Note: the PDK is modified. The flow below ran on IHP SG13G2 with a modified .lib file, in which the cells' delays, pin capacitances and power were randomly rescaled. The results are therefore not those of the original IHP SG13G2. The other PDK files (.lef, .gds, wire RC) are unchanged.

$ cat src/rtl/rr_mux_4to1.sv
// Four-channel valid/ready merging mux with round-robin arbitration and a single
// registered output slot; SEL1:SEL0 tags each beat with its source channel.
module rr_mux_4to1 #(
    parameter int unsigned WIDTH = 8
) (
    input  logic             CLK,
    input  logic             RST,
    input  logic [WIDTH-1:0] IN0,
    input  logic [WIDTH-1:0] IN1,
    input  logic [WIDTH-1:0] IN2,
    input  logic [WIDTH-1:0] IN3,
    input  logic             VALID0,
    input  logic             VALID1,
    input  logic             VALID2,
    input  logic             VALID3,
    output logic             READY0,
    output logic             READY1,
    output logic             READY2,
    output logic             READY3,
    output logic [WIDTH-1:0] OUT,
    output logic             OUT_VALID,
    input  logic             OUT_READY,
    output logic             SEL1,
    output logic             SEL0
);

    logic [WIDTH-1:0] out_q, out_d;
    logic             out_valid_q, out_valid_d;
    logic [1:0]       sel_q, sel_d;
    logic [1:0]       last_q, last_d;

    logic [WIDTH-1:0] in_arr [4];
    logic [3:0]       valid_vec;
    logic [3:0]       ready_vec;
    logic             load;
    logic             found;
    logic [1:0]       win_idx;
    logic [1:0]       cand;
    logic             xfer;

    assign in_arr[0] = IN0;
    assign in_arr[1] = IN1;
    assign in_arr[2] = IN2;
    assign in_arr[3] = IN3;
    assign valid_vec = {VALID3, VALID2, VALID1, VALID0};

    // Slot can take a new beat when empty or draining this cycle.
    assign load = ~out_valid_q | OUT_READY;

    // Search starts one past the last winner, so the last winner ranks lowest.
    always_comb begin
        found   = 1'b0;
        win_idx = 2'd0;
        cand    = 2'd0;
        for (int k = 1; k <= 4; k++) begin
            cand = last_q + 2'(k);
            if (!found && valid_vec[cand]) begin
                found   = 1'b1;
                win_idx = cand;
            end
        end
    end

    always_comb begin
        ready_vec = 4'b0000;
        if (load && found && !RST) begin
            ready_vec[win_idx] = 1'b1;
        end
    end

    assign xfer = |ready_vec;

    always_comb begin
        out_d       = out_q;
        sel_d       = sel_q;
        last_d      = last_q;
        out_valid_d = out_valid_q & ~OUT_READY;
        if (xfer) begin
            out_d       = in_arr[win_idx];
            sel_d       = win_idx;
            last_d      = win_idx;
            out_valid_d = 1'b1;
        end
    end

    always_ff @(posedge CLK) begin
        if (RST) begin
            out_q       <= '0;
            out_valid_q <= 1'b0;
            sel_q       <= 2'd0;
            last_q      <= 2'd3;
        end else begin
            out_q       <= out_d;
            out_valid_q <= out_valid_d;
            sel_q       <= sel_d;
            last_q      <= last_d;
        end
    end

    assign READY0    = ready_vec[0];
    assign READY1    = ready_vec[1];
    assign READY2    = ready_vec[2];
    assign READY3    = ready_vec[3];
    assign OUT       = out_q;
    assign OUT_VALID = out_valid_q;
    assign SEL1      = sel_q[1];
    assign SEL0      = sel_q[0];

endmodule

$ cat config.mk
export PLATFORM = ihp-sg13g2
export DESIGN_NAME = rr_mux_4to1
export DESIGN_NICKNAME = d
export VERILOG_FILES = /design/src/rtl/rr_mux_4to1.sv
export SDC_FILE = /design/constraint.sdc
export NUM_CORES = 1
export LEC_CHECK = 0
export BUFFER_PORTS_ARGS = -buffer_cell sg13g2_buf_2
export CAP_MARGIN = 15
export CORE_UTILIZATION = 23
export CTS_CLUSTER_SIZE = 5
export DETAILED_ROUTE_END_ITERATION = 10
export LIB_FILES = /design/modified/sg13g2_stdcell_typ_1p20V_25C.lib
export PLACE_DENSITY = 0.56
export SLEW_MARGIN = 20
export SYNTH_ARGS = -nofsm -noshare
export SYNTH_HDL_FRONTEND = slang
export SYNTH_SLANG_ARGS = --single-unit
$ cat constraint.sdc
create_clock -name CLK -period 1.8 [get_ports CLK]
set_input_delay 0.18 -clock CLK [delete_from_list [all_inputs] [get_ports CLK]]
set_output_delay 0.18 -clock CLK [all_outputs]
set_load 0.05 [all_outputs]
$ cat ihp-sg13g2_excerpts/config.mk
# Some lines of ihp-sg13g2/config.mk
# A value set with ?= is a default, which the design's own settings replace.
export DONT_USE_CELLS += \
sg13g2_lgcp_1 \
sg13g2_sighold \
sg13g2_slgcp_1 \
sg13g2_dfrbp_2
export CORE_MARGIN ?= 17.5
export PLACE_DENSITY ?= 0.65
export MIN_ROUTING_LAYER    ?= Metal2
export MAX_ROUTING_LAYER    ?= Metal5
$ cat ihp-sg13g2_excerpts/tech.lef
# Some lines of ihp-sg13g2/lef/sg13g2_tech.lef
LAYER Metal2
  TYPE ROUTING ;
  DIRECTION VERTICAL ;
  PITCH 0.48 ;
  WIDTH 0.20 ;
END Metal2
LAYER Metal3
  TYPE ROUTING ;
  DIRECTION HORIZONTAL ;
  PITCH 0.42 ;
  WIDTH 0.20 ;
END Metal3
LAYER Metal4
  TYPE ROUTING ;
  DIRECTION VERTICAL ;
  PITCH 0.48 ;
  WIDTH 0.20 ;
END Metal4
LAYER Metal5
  TYPE ROUTING ;
  DIRECTION HORIZONTAL ;
  PITCH 0.42 ;
  WIDTH 0.20 ;
END Metal5
# Some lines of ihp-sg13g2/lef/sg13g2_stdcell.lef
SITE CoreSite
  CLASS CORE ;
  SIZE 0.48 BY 3.78 ;
END CoreSite
$ cat ihp-sg13g2_excerpts/setRC.tcl
# Some lines of ihp-sg13g2/setRC.tcl
# kohm/um and pF/um, for estimates until the routed wires are extracted.
set_layer_rc -layer Metal2 -resistance 2.53519E-03 -capacitance 1.69121E-04
set_layer_rc -layer Metal3 -resistance 1.54329E-03 -capacitance 1.82832E-04
set_layer_rc -layer Metal4 -resistance 6.31424E-04 -capacitance 1.66454E-04
set_layer_rc -layer Metal5 -resistance 6.84051E-04 -capacitance 8.57431E-05
set_wire_rc -signal -resistance 2.07259E-03 -capacitance 1.73072E-04
set_wire_rc -clock -resistance 2.48603E-03 -capacitance 1.44812E-04
$ cat ihp-sg13g2_excerpts/modified/cells.lib
/* modified .lib (not the original values) */
/* Excerpt of the modified library that the flow read. It holds, for a selection of cell families,
   the type with the most instances after synthesis of the first run. It also covers part of the
   worst setup path after synthesis of the first run. Some of that path's arcs have their delay
   table, with only the index points near the path's slews and loads. The other tables are samples,
   cut to their first index points. Other cells, attributes and tables are omitted. */
/* /design/modified/sg13g2_stdcell_typ_1p20V_25C.lib (modified) */
library (sg13g2_stdcell_typ_1p20V_25C) {
  delay_model : table_lookup;
  capacitive_load_unit (1,pf);
  leakage_power_unit : "1pW";
  time_unit : "1ns";
  voltage_unit : "1V";
  nom_voltage : 1.2;
  power_lut_template (POWER_7x7ds1) {
    variable_1 : input_transition_time;
    variable_2 : total_output_net_capacitance;
  }
  lu_table_template (TIMING_DELAY_7x7ds1) {
    variable_1 : input_net_transition;
    variable_2 : total_output_net_capacitance;
  }
  power_lut_template (passive_POWER_7x1ds1) {
    variable_1 : input_transition_time;
  }
  cell (sg13g2_a22oi_1) {
    area : 10.8486;
    cell_leakage_power : 104.149;
    pin (Y) {
      direction : "output";
      function : "!((A1*A2)+(B1*B2))";
      timing () {
        related_pin : "A1";
        timing_sense : negative_unate;
        timing_type : combinational;
        cell_rise (TIMING_DELAY_7x7ds1) {
          index_1 ("0.0186, 0.0966, 0.174");
          index_2 ("0.001, 0.0234, 0.039");
          values ( \
            "0.0605643, 0.207816, 0.30883", \
            "0.0918714, 0.245119, 0.34655", \
            "0.110489, 0.276168, 0.378507" \
          );
        }
      }
    }
    pin (A1) {
      direction : "input";
      capacitance : 0.00238978;
      rise_capacitance : 0.00237204;
      fall_capacitance : 0.00240752;
    }
    pin (A2) {
      direction : "input";
      capacitance : 0.00238368;
      rise_capacitance : 0.00242324;
      fall_capacitance : 0.00234413;
    }
    pin (B1) {
      direction : "input";
      capacitance : 0.00233916;
      rise_capacitance : 0.00244479;
      fall_capacitance : 0.00223354;
    }
    pin (B2) {
      direction : "input";
      capacitance : 0.00232185;
      rise_capacitance : 0.00237067;
      fall_capacitance : 0.00227304;
    }
  }
  cell (sg13g2_and2_1) {
    area : 9.072;
    cell_leakage_power : 77.0616;
    pin (X) {
      direction : "output";
      function : "(A*B)";
      timing () {
        related_pin : "A";
        timing_sense : positive_unate;
        timing_type : combinational;
        cell_rise (TIMING_DELAY_7x7ds1) {
          index_1 ("0.0186, 0.0966, 0.174");
          index_2 ("0.001, 0.0234, 0.039");
          values ( \
            "0.0609937, 0.124275, 0.164482", \
            "0.0906082, 0.154785, 0.194922", \
            "0.110042, 0.174979, 0.215324" \
          );
        }
      }
    }
    pin (A) {
      direction : "input";
      capacitance : 0.00233916;
      rise_capacitance : 0.00234082;
      fall_capacitance : 0.00233748;
    }
    pin (B) {
      direction : "input";
      capacitance : 0.00233323;
      rise_capacitance : 0.00238234;
      fall_capacitance : 0.00228412;
    }
  }
  cell (sg13g2_buf_2) {
    area : 9.072;
    cell_leakage_power : 205.146;
    pin (X) {
      direction : "output";
      function : "A";
      timing () {
        related_pin : "A";
        timing_sense : positive_unate;
        timing_type : combinational;
        cell_rise (TIMING_DELAY_7x7ds1) {
          index_1 ("0.0186, 0.0966, 0.174");
          index_2 ("0.001, 0.0468");
          values ( \
            "0.0605538, 0.136298", \
            "0.100989, 0.177901", \
            "0.127152, 0.205663" \
          );
        }
      }
    }
    pin (A) {
      direction : "input";
      capacitance : 0.00256687;
      rise_capacitance : 0.00260974;
      fall_capacitance : 0.00252401;
    }
  }
  cell (sg13g2_dfrbpq_1) {
    area : 48.9888;
    cell_leakage_power : 490.095;
    pin (Q) {
      direction : "output";
      function : "IQ";
      timing () {
        related_pin : "CLK";
        timing_sense : non_unate;
        timing_type : rising_edge;
        cell_fall (TIMING_DELAY_7x7ds1) {
          index_1 ("0.0186, 0.0966");
          index_2 ("0.039, 0.0648");
          values ( \
            "0.221795, 0.273782", \
            "0.256259, 0.308218" \
          );
        }
      }
    }
    pin (CLK) {
      direction : "input";
      capacitance : 0.00210496;
      rise_capacitance : 0.00225671;
      fall_capacitance : 0.00192791;
      internal_power () {
        rise_power (passive_POWER_7x1ds1) {
          index_1 ("0.0186, 0.0966");
          values ( \
            "0.00872697, 0.0084218" \
          );
        }
      }
    }
    pin (D) {
      direction : "input";
      capacitance : 0.00107891;
      rise_capacitance : 0.00107124;
      fall_capacitance : 0.00108659;
    }
    pin (RESET_B) {
      direction : "input";
      capacitance : 0.00386586;
      rise_capacitance : 0.00387341;
      fall_capacitance : 0.00385957;
    }
    ff (IQ,IQN) {
      clear : "RESET_B'";
      clocked_on : "CLK";
      next_state : "D";
    }
  }
  cell (sg13g2_inv_1) {
    area : 5.4432;
    cell_leakage_power : 45.3623;
    pin (Y) {
      direction : "output";
      function : "!(A)";
      timing () {
        related_pin : "A";
        timing_sense : negative_unate;
        timing_type : combinational;
        cell_rise (TIMING_DELAY_7x7ds1) {
          index_1 ("0.0186, 0.0966");
          index_2 ("0.001, 0.0234, 0.039");
          values ( \
            "0.0294075, 0.121403, 0.183236", \
            "0.0569618, 0.182152, 0.246449" \
          );
        }
      }
    }
    pin (A) {
      direction : "input";
      capacitance : 0.00252336;
      rise_capacitance : 0.0025689;
      fall_capacitance : 0.00247782;
    }
  }
  cell (sg13g2_mux2_1) {
    area : 18.144;
    cell_leakage_power : 172.437;
    pin (X) {
      direction : "output";
      function : "(!S*A0)+(S*A1)";
      timing () {
        related_pin : "A0";
        timing_sense : positive_unate;
        timing_type : combinational;
        cell_rise (TIMING_DELAY_7x7ds1) {
          index_1 ("0.0186, 0.0966");
          index_2 ("0.001, 0.0234, 0.039");
          values ( \
            "0.0839835, 0.159055, 0.206242", \
            "0.121735, 0.19716, 0.24445" \
          );
        }
      }
      internal_power () {
        related_pin : "S";
        rise_power (POWER_7x7ds1) {
          index_1 ("0.0186, 0.0966");
          index_2 ("0.001, 0.0234, 0.039");
          values ( \
            "0.00798756, 0.00832249, 0.00834669", \
            "0.00790718, 0.00822512, 0.00827651" \
          );
        }
      }
    }
    pin (A0) {
      direction : "input";
      capacitance : 0.00291958;
      rise_capacitance : 0.00296416;
      fall_capacitance : 0.00287498;
    }
    pin (A1) {
      direction : "input";
      capacitance : 0.00302884;
      rise_capacitance : 0.00307325;
      fall_capacitance : 0.00298444;
    }
    pin (S) {
      direction : "input";
      capacitance : 0.00530283;
      rise_capacitance : 0.00535142;
      fall_capacitance : 0.00525423;
    }
  }
  cell (sg13g2_nand2_1) {
    area : 7.2576;
    cell_leakage_power : 69.8712;
    pin (Y) {
      direction : "output";
      function : "!(A*B)";
      internal_power () {
        related_pin : "B";
        rise_power (POWER_7x7ds1) {
          index_1 ("0.0186, 0.0966");
          index_2 ("0.001, 0.0234, 0.039");
          values ( \
            "0.00184142, 0.0019807, 0.0019574", \
            "0.00169741, 0.0018522, 0.0018571" \
          );
        }
      }
    }
    pin (A) {
      direction : "input";
      capacitance : 0.00225103;
      rise_capacitance : 0.00228356;
      fall_capacitance : 0.00221849;
    }
    pin (B) {
      direction : "input";
      capacitance : 0.00232293;
      rise_capacitance : 0.0024149;
      fall_capacitance : 0.00223096;
    }
  }
  cell (sg13g2_nand2b_2) {
    area : 14.5152;
    pin (Y) {
      direction : "output";
      function : "!(!A_N*B)";
      timing () {
        related_pin : "A_N";
        timing_sense : positive_unate;
        timing_type : combinational;
        cell_fall (TIMING_DELAY_7x7ds1) {
          index_1 ("0.0186, 0.0966, 0.174");
          index_2 ("0.001, 0.0468");
          values ( \
            "0.127163, 0.284232", \
            "0.184804, 0.342213", \
            "0.224294, 0.38364" \
          );
        }
      }
      timing () {
        related_pin : "B";
        timing_sense : negative_unate;
        timing_type : combinational;
        cell_fall (TIMING_DELAY_7x7ds1) {
          index_1 ("0.0966, 0.174");
          index_2 ("0.001, 0.0468");
          values ( \
            "0.0733081, 0.257268", \
            "0.0909675, 0.311445" \
          );
        }
      }
    }
    pin (A_N) {
      direction : "input";
      capacitance : 0.00171575;
      rise_capacitance : 0.00174103;
      fall_capacitance : 0.00169048;
    }
    pin (B) {
      direction : "input";
      capacitance : 0.00438021;
      rise_capacitance : 0.00445254;
      fall_capacitance : 0.00430789;
    }
  }
  cell (sg13g2_nor2b_1) {
    area : 9.072;
    cell_leakage_power : 138.073;
    pin (Y) {
      direction : "output";
      function : "!(A+!B_N)";
      timing () {
        related_pin : "A";
        timing_sense : negative_unate;
        timing_type : combinational;
        cell_rise (TIMING_DELAY_7x7ds1) {
          index_1 ("0.0186, 0.0966");
          index_2 ("0.001, 0.0234");
          values ( \
            "0.0533362, 0.253813", \
            "0.0879637, 0.307074" \
          );
        }
      }
    }
    pin (A) {
      direction : "input";
      capacitance : 0.00207567;
      rise_capacitance : 0.00212814;
      fall_capacitance : 0.0020232;
    }
    pin (B_N) {
      direction : "input";
      capacitance : 0.00160881;
      rise_capacitance : 0.00163025;
      fall_capacitance : 0.00158738;
    }
  }
  cell (sg13g2_o21ai_1) {
    area : 9.072;
    cell_leakage_power : 67.1192;
    pin (Y) {
      direction : "output";
      function : "!((A1+A2)*B1)";
      timing () {
        related_pin : "A1";
        timing_sense : negative_unate;
        timing_type : combinational;
        cell_rise (TIMING_DELAY_7x7ds1) {
          index_1 ("0.0186, 0.0966, 0.174");
          index_2 ("0.001, 0.0234");
          values ( \
            "0.0574837, 0.192319", \
            "0.0819995, 0.220188", \
            "0.0979402, 0.244038" \
          );
        }
      }
    }
    pin (A1) {
      direction : "input";
      capacitance : 0.00300068;
      rise_capacitance : 0.00308312;
      fall_capacitance : 0.00291824;
    }
    pin (A2) {
      direction : "input";
      capacitance : 0.00297313;
      rise_capacitance : 0.00313951;
      fall_capacitance : 0.00280676;
    }
    pin (B1) {
      direction : "input";
      capacitance : 0.00285657;
      rise_capacitance : 0.00293666;
      fall_capacitance : 0.00277648;
    }
  }
  cell (sg13g2_or2_2) {
    area : 10.8864;
    cell_leakage_power : 99.1902;
    pin (X) {
      direction : "output";
      function : "(A+B)";
      timing () {
        related_pin : "A";
        timing_sense : positive_unate;
        timing_type : combinational;
        cell_rise (TIMING_DELAY_7x7ds1) {
          index_1 ("0.0186, 0.0966, 0.174");
          index_2 ("0.001, 0.0468, 0.078");
          values ( \
            "0.0992003, 0.205899, 0.270943", \
            "0.161102, 0.268945, 0.333964", \
            "0.203388, 0.314424, 0.379336" \
          );
        }
      }
    }
    pin (A) {
      direction : "input";
      capacitance : 0.00184207;
      rise_capacitance : 0.00183328;
      fall_capacitance : 0.00185086;
    }
    pin (B) {
      direction : "input";
      capacitance : 0.00171272;
      rise_capacitance : 0.00175202;
      fall_capacitance : 0.00167341;
    }
  }
  cell (sg13g2_tiehi) {
    area : 7.2576;
    cell_leakage_power : 47.6142;
    pin (L_HI) {
      direction : "output";
      function : "1";
    }
  }
}
(results with the modified .lib)
[After elaboration in Yosys (flattened, before gate mapping)]
Index checks and enable logic that the tools add are counted.
Operators by class
  reductions and logical operators: 11
  mux-type cells: 23
  add/sub/neg operators: 3
  $lt $le $gt $ge: 7
  bitwise gates (word level): 5
Operator list (number)
  binary-select mux 8 bit (select 2 bit): 1
  two-way mux 8 bit: 2
  < comparator 2 x 3 -> 1 bit (second input constant): 5
  two-way mux 1 bit: 10
  binary-select mux 1 bit (select 2 bit): 4
  two-way mux 2 bit: 4
  logical AND 1 bit: 6
  adder 2 bit (second input constant): 2
  logical NOT 1 bit: 4
  two-way mux 4 bit: 1
  OR reduction 4 bit: 1
  >= comparator 3 bit (second input constant): 1
  inverter 2 -> 3 bit: 1
  adder 2 x 1 -> 2 bit (second input constant): 1
  demux 1 bit (select 2 bit): 1
  >= comparator 2 x 1 -> 1 bit (second input constant): 1
  inverter 1 bit: 2
  bitwise AND 1 bit: 1
  bitwise OR 1 bit: 1
Word-level totals
  register bits: 13
  word-level logic and storage cells: 53
  output and inout port bits: 15
  input port bits: 39

[Longest topological paths before layout]
Gate-level depths: netlist of the first run.
  word-level depth: 20
  mapped depth: 7
  depth with buffers taken out: 6

[Worst setup path after synthesis of the first run]
No wires, ideal clock.
  path type: register to output
  from: reg out_valid_q (netlist: OUT_VALID)
  to: out READY0
  slack: 0.102 ns
  arrival time: 1.518 ns
  required time: 1.620 ns
  buffers on the path: 1
  cell stages (with the launch flop): 7
  cells stage by stage: dfrbpq_1 nand2b_1 nand2b_2 nand2b_2 nor2b_1 buf_2 nor2b_1
Between the ends
  longest elaborated chain between the ends: 5
Ends and longest elaborated chain
  start: declaration: line 28  | logic out_valid_q, out_valid_d;
  start signal: assignment: line 94  | out_valid_q <= out_valid_d;
  inverter 1 bit: line 48  | assign load = ~out_valid_q | OUT_READY;
  bitwise OR 1 bit: line 48
  logical AND 1 bit (2 in a row): line 66  | if (load && found && !RST) begin
  two-way mux 4 bit: line 66
  end: declaration: line 16  | output logic READY0,
No other way between the ends.

[Worst setup path after layout of the first run]
  from: reg last_q[1]
  to: out READY0
Between the ends
  longest elaborated chain between the ends: 18
Ends and longest elaborated chain
  start: declaration: line 30  | logic [1:0] last_q, last_d;
  start signal: assignment: line 96  | last_q <= last_d;
  adder 2 x 1 -> 2 bit: line 56  | cand = last_q + 2'(k);
  binary-select mux 1 bit (select 2 bit): line 57  | if (!found && valid_vec[cand]) begin
  two-way mux 1 bit (not written as such): line 57
  two-way mux 1 bit: line 57
  logical NOT 1 bit: line 57
  logical AND 1 bit: line 57
  two-way mux 1 bit: line 57
  logical NOT 1 bit: line 57
  (+2 left out)
  logical NOT 1 bit: line 57
  logical AND 1 bit: line 57
  two-way mux 2 bit: line 57
  < comparator 2 x 3 -> 1 bit (not written as such) / >= comparator 2 x 1 -> 1 bit (equally long branches): line 67  | ready_vec[win_idx] = 1'b1;
  logical AND 1 bit (not written as such): line 67
  two-way mux 1 bit (not written as such): line 67
  demux 1 bit (select 2 bit): line 67
  two-way mux 4 bit *: line 66
Every way passes the cells marked *; elsewhere a longest branch is shown, timed or not. The select of a mux whose other input is x is not followed.

[The excerpt's cells in the synthesized netlist of the first run]
Instances and area
  nand2_1: number 18, area of all instances 130.6 um^2
  mux2_1: number 16, area of all instances 290.3 um^2
  dfrbpq_1: number 13, area of all instances 636.9 um^2
  a22oi_1: number 9, area of all instances 97.6 um^2
  nor2b_1: number 5, area of all instances 45.4 um^2
  and2_1: number 4, area of all instances 36.3 um^2
  buf_2: number 4, area of all instances 36.3 um^2
  o21ai_1: number 3, area of all instances 27.2 um^2
  nand2b_2: number 2, area of all instances 29.0 um^2
  inv_1: number 2, area of all instances 10.9 um^2
  or2_2: number 1, area of all instances 10.9 um^2
  tiehi: number 1, area of all instances 7.3 um^2
  other types (11): number 16, area of all instances 177.8 um^2
  total: number 94, area of all instances 1536.5 um^2

[Cell delays on the worst setup path before layout of the first run]
No wires, ideal clock.
Start of the path
  path type: register to output
  clock arrival at the launching flip-flop: 0.0000 ns
Arcs
  dfrbpq_1: arc CLK -> Q, edges rise -> fall, input transition 0.0000 ns, output load 0.0523 pF, cell delay 0.2403 ns
  nand2b_1: arc B -> Y, edges fall -> rise, input transition 0.1498 ns, output load 0.0068 pF, cell delay 0.1311 ns
  nand2b_2: arc B -> Y, edges rise -> fall, input transition 0.1003 ns, output load 0.0184 pF, cell delay 0.1445 ns
  nand2b_2: arc A_N -> Y, edges fall -> fall, input transition 0.1181 ns, output load 0.0079 pF, cell delay 0.2196 ns
  nor2b_1: arc A -> Y, edges fall -> rise, input transition 0.0665 ns, output load 0.0026 pF, cell delay 0.0898 ns
  buf_2: arc A -> X, edges rise -> rise, input transition 0.0757 ns, output load 0.0223 pF, cell delay 0.1257 ns
  nor2b_1: arc B_N -> Y, edges rise -> rise, input transition 0.0626 ns, output load 0.0500 pF, cell delay 0.5670 ns
End of the path
  arrival time: 1.5180 ns
  required time: 1.6200 ns
  slack: 0.1020 ns

(results with the modified .lib)
==> results.json, run 1 <==
{
  "status": "complete, no violations",
  "fin_crit_sh_pct": 90.2,
  "portBuffers": 53,
  "dpl.hpwl_um": 3420,
  "hp-class": "in2reg",
  "final_cell_mix": "buf_2, nand2_1, mux2_1",
  "netlist_instances": 94,
  "rrSetupSlack_ns": 0.42,
  "p_per_area_nw_per_um2": 310,
  "critical-path-top-delay-family": "simple AND/OR/NAND/NOR gates",
  "hold_violations": 0,
  "dieArea_um2": 13600,
  "cts.reportedPaths.clkPinSlew_ns": 0.05,
  "avgRoutedWirePerCell_um": 23.9,
  "dp_slack_ns": 0.237,
  "switching_share_pct": 29.3,
  "grt_start_max_net_pins": 9,
  "fin_nets": 208,
  "slew_headroom_pct": 88.7,
  "h-tree-depth": 1,
  "reg2reg_to": "OUT[3]",
  "slowest_delay_ns": 0.27,
  "layout-drive-gt1-share_pct": 38.1,
  "numClockSinks": 13,
  "first_pass_iters": 4,
  "area_growth_pct": 42.4,
  "row_count": 21,
  "worst_slack_ns": 0.176,
  "cp-end-kind": "output pin",
  "routed_wl_um": 4020,
  "hold-path-endpoint": "OUT_VALID",
  "power_frac_seq_pct": 51.6,
  "antenna-diode-count": 0,
  "cts_buffers": 3,
  "path_max_fanout": 7,
  "ant_nets": 0,
  "cts_root_buffer": "buf_4",
  "yosysWarnings": 1,
  "die_x_um": 117,
  "grt_pass1_wl_um": 5970,
  "p_leak_nw": 226,
  "path_buf_inv": 1,
  "clk_latency_ns": 0.19,
  "maxCapViolations": 0,
  "nFillCells": 460,
  "r2r_cells": 7,
  "start_util_pct": 23.9,
  "synthFlopType": "dfrbpq_1",
  "cp.required_ns": 1.62,
  "p_switching_uw": 199,
  "route.detailed.drc": 0,
  "crit_path_top_delay_cell": "nor2b_2",
  "ys_ff_latch": 13,
  "clkPwrFrac_pct": 16.1,
  "yosysUniqueCellTypes": 23,
  "die_h_um": 117,
  "intPower_uw": 480,
  "syn_area_per_cell_um2": 16.3,
  "critPathArrivalTime_ns": 1.44,
  "combinationalPowerShare_pct": 32.3,
  "num_vias": 802,
  "final_common_cell": "buf_2",
  "place_congestion": 0.542,
  "io_pins": 54,
  "finalCriticalPeriod_ns": 1.62,
  "rr_startpoint": "last_q[1]",
  "slew_viol_final": 0,
  "cp_cell_sequence": "nand2b_1 > nand3_1 > o21ai_1 > nor2b_2 > nor2b_1 > buf_2",
  "drtIter0Drc": 36,
  "ys_seq_area_share_pct": 41.4,
  "cts_tree": "built",
  "groute.usage.overall_pct": 4.00,
  "dp.cells": 163,
  "fin_skew_ns": 0.00154,
  "holdPathStages": 2,
  "core_um2": 6440,
  "antenna_found_initial": 0,
  "start_kind": "flip-flop",
  "clock_path_buffers": 2,
  "clock.fmax_mhz": 616,
  "syn_area_um2": 1540,
  "first_global_vias": 892,
  "taps": 0,
  "hold_start": "RST",
  "path_class": "reg2out",
  "ir_drop_v": 0.00155,
  "vias_per_cell": 4.77,
  "finalPower_uw": 679,
  "finalSetupViolCount": 0,
  "overflow": 0,
  "drv_fanout": 0,
  "final_cells": 168,
  "tightest_slew_ns": 0.283
}
==> registers in the layout, indices dropped and copies added (netlist names) <==
register   count
OUT_VALID      1
sel_q          2
OUT            8
last_q         2
==> worst reg2reg max path, stage delays in order (launching register included) <==
cell      delay, ns
dfrbpq_1       0.21
nand2_1        0.07
a21oi_1        0.09
o21ai_1        0.25
buf_1          0.26
mux2_1         0.22
a22oi_1        0.09
nand2_1        0.10
==> power groups by stage <==
| stage | combinational [mW] | sequential (mW) | clock [mW] |
|---|---|---|---|
| after floorplan | 0.101 | 0.402 | 0 |
| after global placement | 0.216 | 0.354 | 0 |
| after detailed placement | 0.220 | 0.355 | 0 |
| after CTS | 0.221 | 0.351 | 0.111 |
| after global routing | 0.241 | 0.353 | 0.122 |
| final | 0.219 | 0.350 | 0.109 |
==> logic make-up after synthesis <==
group | Yosys count | share of synthesized area [%]
AND/OR/NAND/NOR | 40 | 23.5
buffers and inverters | 6 | 3.07
multiplexers | 17 | 20.2
AO/OA/AOI/OAI | 17 | 11.3
other | 1 | 0.472
flip-flops | 13 | 41.4
==> worst max-delay path by stage <==
stage	start	to	slack [ns]	cells after the start
global placement	VALID1	OUT[3]	0.27	8
CTS	last_q[1]	READY0	0.08	6
detailed placement	VALID1	OUT[3]	0.24	8
floorplan	OUT_VALID	READY0	0.10	6
global route	last_q[1]	READY0	-0.002	6
finish	last_q[1]	READY0	0.18	6
==> routing by layer <==
layer	routed length, um	GRT usage, %	vias up
Metal4	27	0.0349	0
Metal1	-	-	474
Metal3	1680	6.14	6
Metal5	0	0	-
Metal2	2310	10.4	322
==> metrics by stage <==
step           setup TNS, ns  hold WS [ns]  instance area, um^2  utilization (%)
2_1_floorplan              0         0.231                 1620                -
3_3_place_gp               0         0.294                 2130             33.0
3_5_place_dp               0         0.303                 2130             33.0
4_1_cts                    0         0.150                 2180             33.8
5_1_grt             -0.00210         0.156                 2190             34.0
6_report                   0         0.151                 2190             34.0
==> synthesized netlist by cell type (2+ instances only) <==
library cell / count / share of area (%)
a21oi_1: 4 / 2.4
inv_1: 2 / 0.71
nor2b_1: 5 / 3.0
nand2_1: 18 / 8.5
and2_1: 4 / 2.4
nand2b_1: 2 / 1.2
dfrbpq_1: 13 / 41
mux2_1: 16 / 19
buf_2: 4 / 2.4
o21ai_1: 3 / 1.8
nor3_1: 2 / 1.2
nand2b_2: 2 / 1.9
a22oi_1: 9 / 6.4
==> timing repair <==
| item | in CTS | in global routing |
|---|---|---|
| resized for setup | 0 | 1 |
| setup buffers | 0 | 1 |
| hold buffers | 0 | 0 |
| endpoints found under the setup margin | 0 | 1 |
==> layout make-up <==
class / count / area, um^2 / share of cell area (%)
tie cells: 13 / 94.3 / 4.31
repair buffers: 62 / 546 / 25.0
inverters: 2 / 10.9 / 0.498
multi-input cells: 74 / 849 / 38.8
flip-flops and latches: 13 / 637 / 29.1
clock buffers: 4 / 50.8 / 2.32
Note: power is estimated with default switching activity, not from simulation.
==> inputs of run 2 (changes only) <==
- RECOVER_POWER: unset -> 100
(results with the modified .lib)
==> results.json, run 2 (synthesized netlist as in run 1, its figures left out) <==
{
  "final_area_um2": 2150,
  "maxCapViolations": 0,
  "start_util_pct": 23.9,
  "first_pass_iters": 4,
  "avgRoutedWirePerCell_um": 23.9,
  "clock_path_buffers": 2,
  "hp-class": "in2reg",
  "finalPower_uw": 673,
  "path_max_fanout": 7,
  "fin_nets": 208,
  "final_common_cell": "buf_2",
  "placed_cell_area_um2": 2130,
  "vias_per_cell": 4.79,
  "drtIter0Drc": 33,
  "layout-drive-gt1-share_pct": 28.6,
  "largest_reg_flops": 8,
  "grt_pass1_wl_um": 5970,
  "clock.fmax_mhz": 621,
  "taps": 0,
  "core_um2": 6440,
  "status": "complete, no violations",
  "ant_nets": 0,
  "nFillCells": 464,
  "row_count": 21,
  "clk_latency_ns": 0.19,
  "ctsHoldBuffers": 0,
  "final_cell_mix": "buf_2, buf_1, nand2_1",
  "antenna_found_initial": 0,
  "cp-end-kind": "output pin",
  "place_congestion": 0.542,
  "finalCriticalPeriod_ns": 1.61,
  "fin_crit_sh_pct": 89.5,
  "overflow": 0,
  "multiInputGateArea_um2": 835,
  "first_global_vias": 892,
  "worst_slack_ns": 0.190,
  "regArea_um2": 637,
  "cts.reportedPaths.clkPinSlew_ns": 0.05,
  "cp.required_ns": 1.62,
  "numClockSinks": 13,
  "start_kind": "flip-flop",
  "p_per_area_nw_per_um2": 313,
  "h-tree-depth": 1,
  "dieArea_um2": 13600,
  "dp.cells": 163,
  "slew_headroom_pct": 88.2,
  "grt_start_max_net_pins": 9,
  "slowest_delay_ns": 0.26,
  "cts_tree": "built",
  "route.detailed.drc": 0,
  "tightest_slew_ns": 0.297,
  "area_growth_pct": 39.8,
  "critPathArrivalTime_ns": 1.43,
  "rsz0062_at_grt": "no",
  "fin_skew_ns": 0.00153,
  "r2r_cells": 7,
  "path_class": "reg2out",
  "die_x_um": 117,
  "cp_cell_sequence": "nand2b_1 > nand3_1 > o21ai_1 > nor2b_2 > nor2b_1 > buf_2",
  "finalSetupViolCount": 0,
  "cts_buffers": 3,
  "crit_path_end": "READY0",
  "ir_drop_v": 0.00627,
  "portBuffers": 53,
  "num_vias": 804,
  "die_h_um": 117,
  "cts_root_buffer": "buf_4",
  "rrSetupSlack_ns": 0.42,
  "hold_violations": 0,
  "setup_tns_ns": 0,
  "slew_viol_final": 0,
  "dp_slack_ns": 0.237,
  "drv_fanout": 0,
  "antenna-diode-count": 0,
  "routed_wl_um": 4010,
  "final_cells": 168,
  "reg2reg_to": "OUT[3]",
  "groute.usage.overall_pct": 4.00,
  "crit_path_top_delay_cell": "nor2b_2",
  "dpl.hpwl_um": 3420,
  "crit_start": "last_q[1]",
  "io_pins": 54,
  "p_leak_nw": 226,
  "rr_startpoint": "last_q[1]"
}
## run 2: cell count changes in the layout (fill, tap and decap cells not counted)
cell	change
nor2_1	+1
nor2_2	-1
nor4_2	-1
nor4_1	+1
buf_1	+14
buf_2	-14
## run 2: per-stage QoR
step | utilization, % | hold WS (ns)
final | 33.4 | 0.149
after detailed placement | 33.0 | 0.303
after global placement | 33.0 | 0.294
after floorplan | - | 0.231
after CTS | 33.8 | 0.150
after global routing | 33.4 | 0.156
## run 2: power by group
| part | switching, mW | internal, mW | total, mW |
|---|---|---|---|
| sequential | 0.0107 | 0.339 | 0.350 |
| combinational | 0.129 | 0.0837 | 0.213 |
| clock | 0.0594 | 0.0507 | 0.110 |
## run 2: how the worst min path moves through the flow
stage / startpoint / to / slack (ns) / cells after the start
after floorplan: RST / OUT_VALID / 0.23 / 1
after global placement: sel_q[1] / sel_q[1] / 0.29 / 2
after detailed placement: sel_q[1] / sel_q[1] / 0.30 / 2
after CTS: RST / OUT_VALID / 0.15 / 2
after global routing: RST / OUT_VALID / 0.16 / 2
final: RST / OUT_VALID / 0.15 / 2
## run 2: area by class of cell
type / count / share of cell area, %
clock buffer: 4 / 2.36
inverter: 2 / 0.507
multi-input combinational: 74 / 38.9
sequential: 13 / 29.6
timing repair buffer: 62 / 24.2
tie: 13 / 4.39
## run 2: repair_timing
item,in CTS,in global routing
setup endpoints to repair,0,1
resized for setup,0,1
setup buffers,0,1
endpoints found under the hold margin,0,0
## run 2: routing by layer
layer	GRT usage, %	vias up	wire length, um	share of wire (%)
Metal1	-	473	-	-
Metal2	10.4	321	2290	57
Metal3	6.14	10	1680	42
Metal4	0.0349	0	44	1.1
Metal5	0	-	0	0
## run 2: worst max-delay path, delay by kind of cell (launching register included)
kind / cells / cell delay, ns
AOI/OAI and AO/OA: 1 / 0.10
DFF: 1 / 0.22
buffers and inverters: 1 / 0.19
and+or+nand+nor: 4 / 0.73
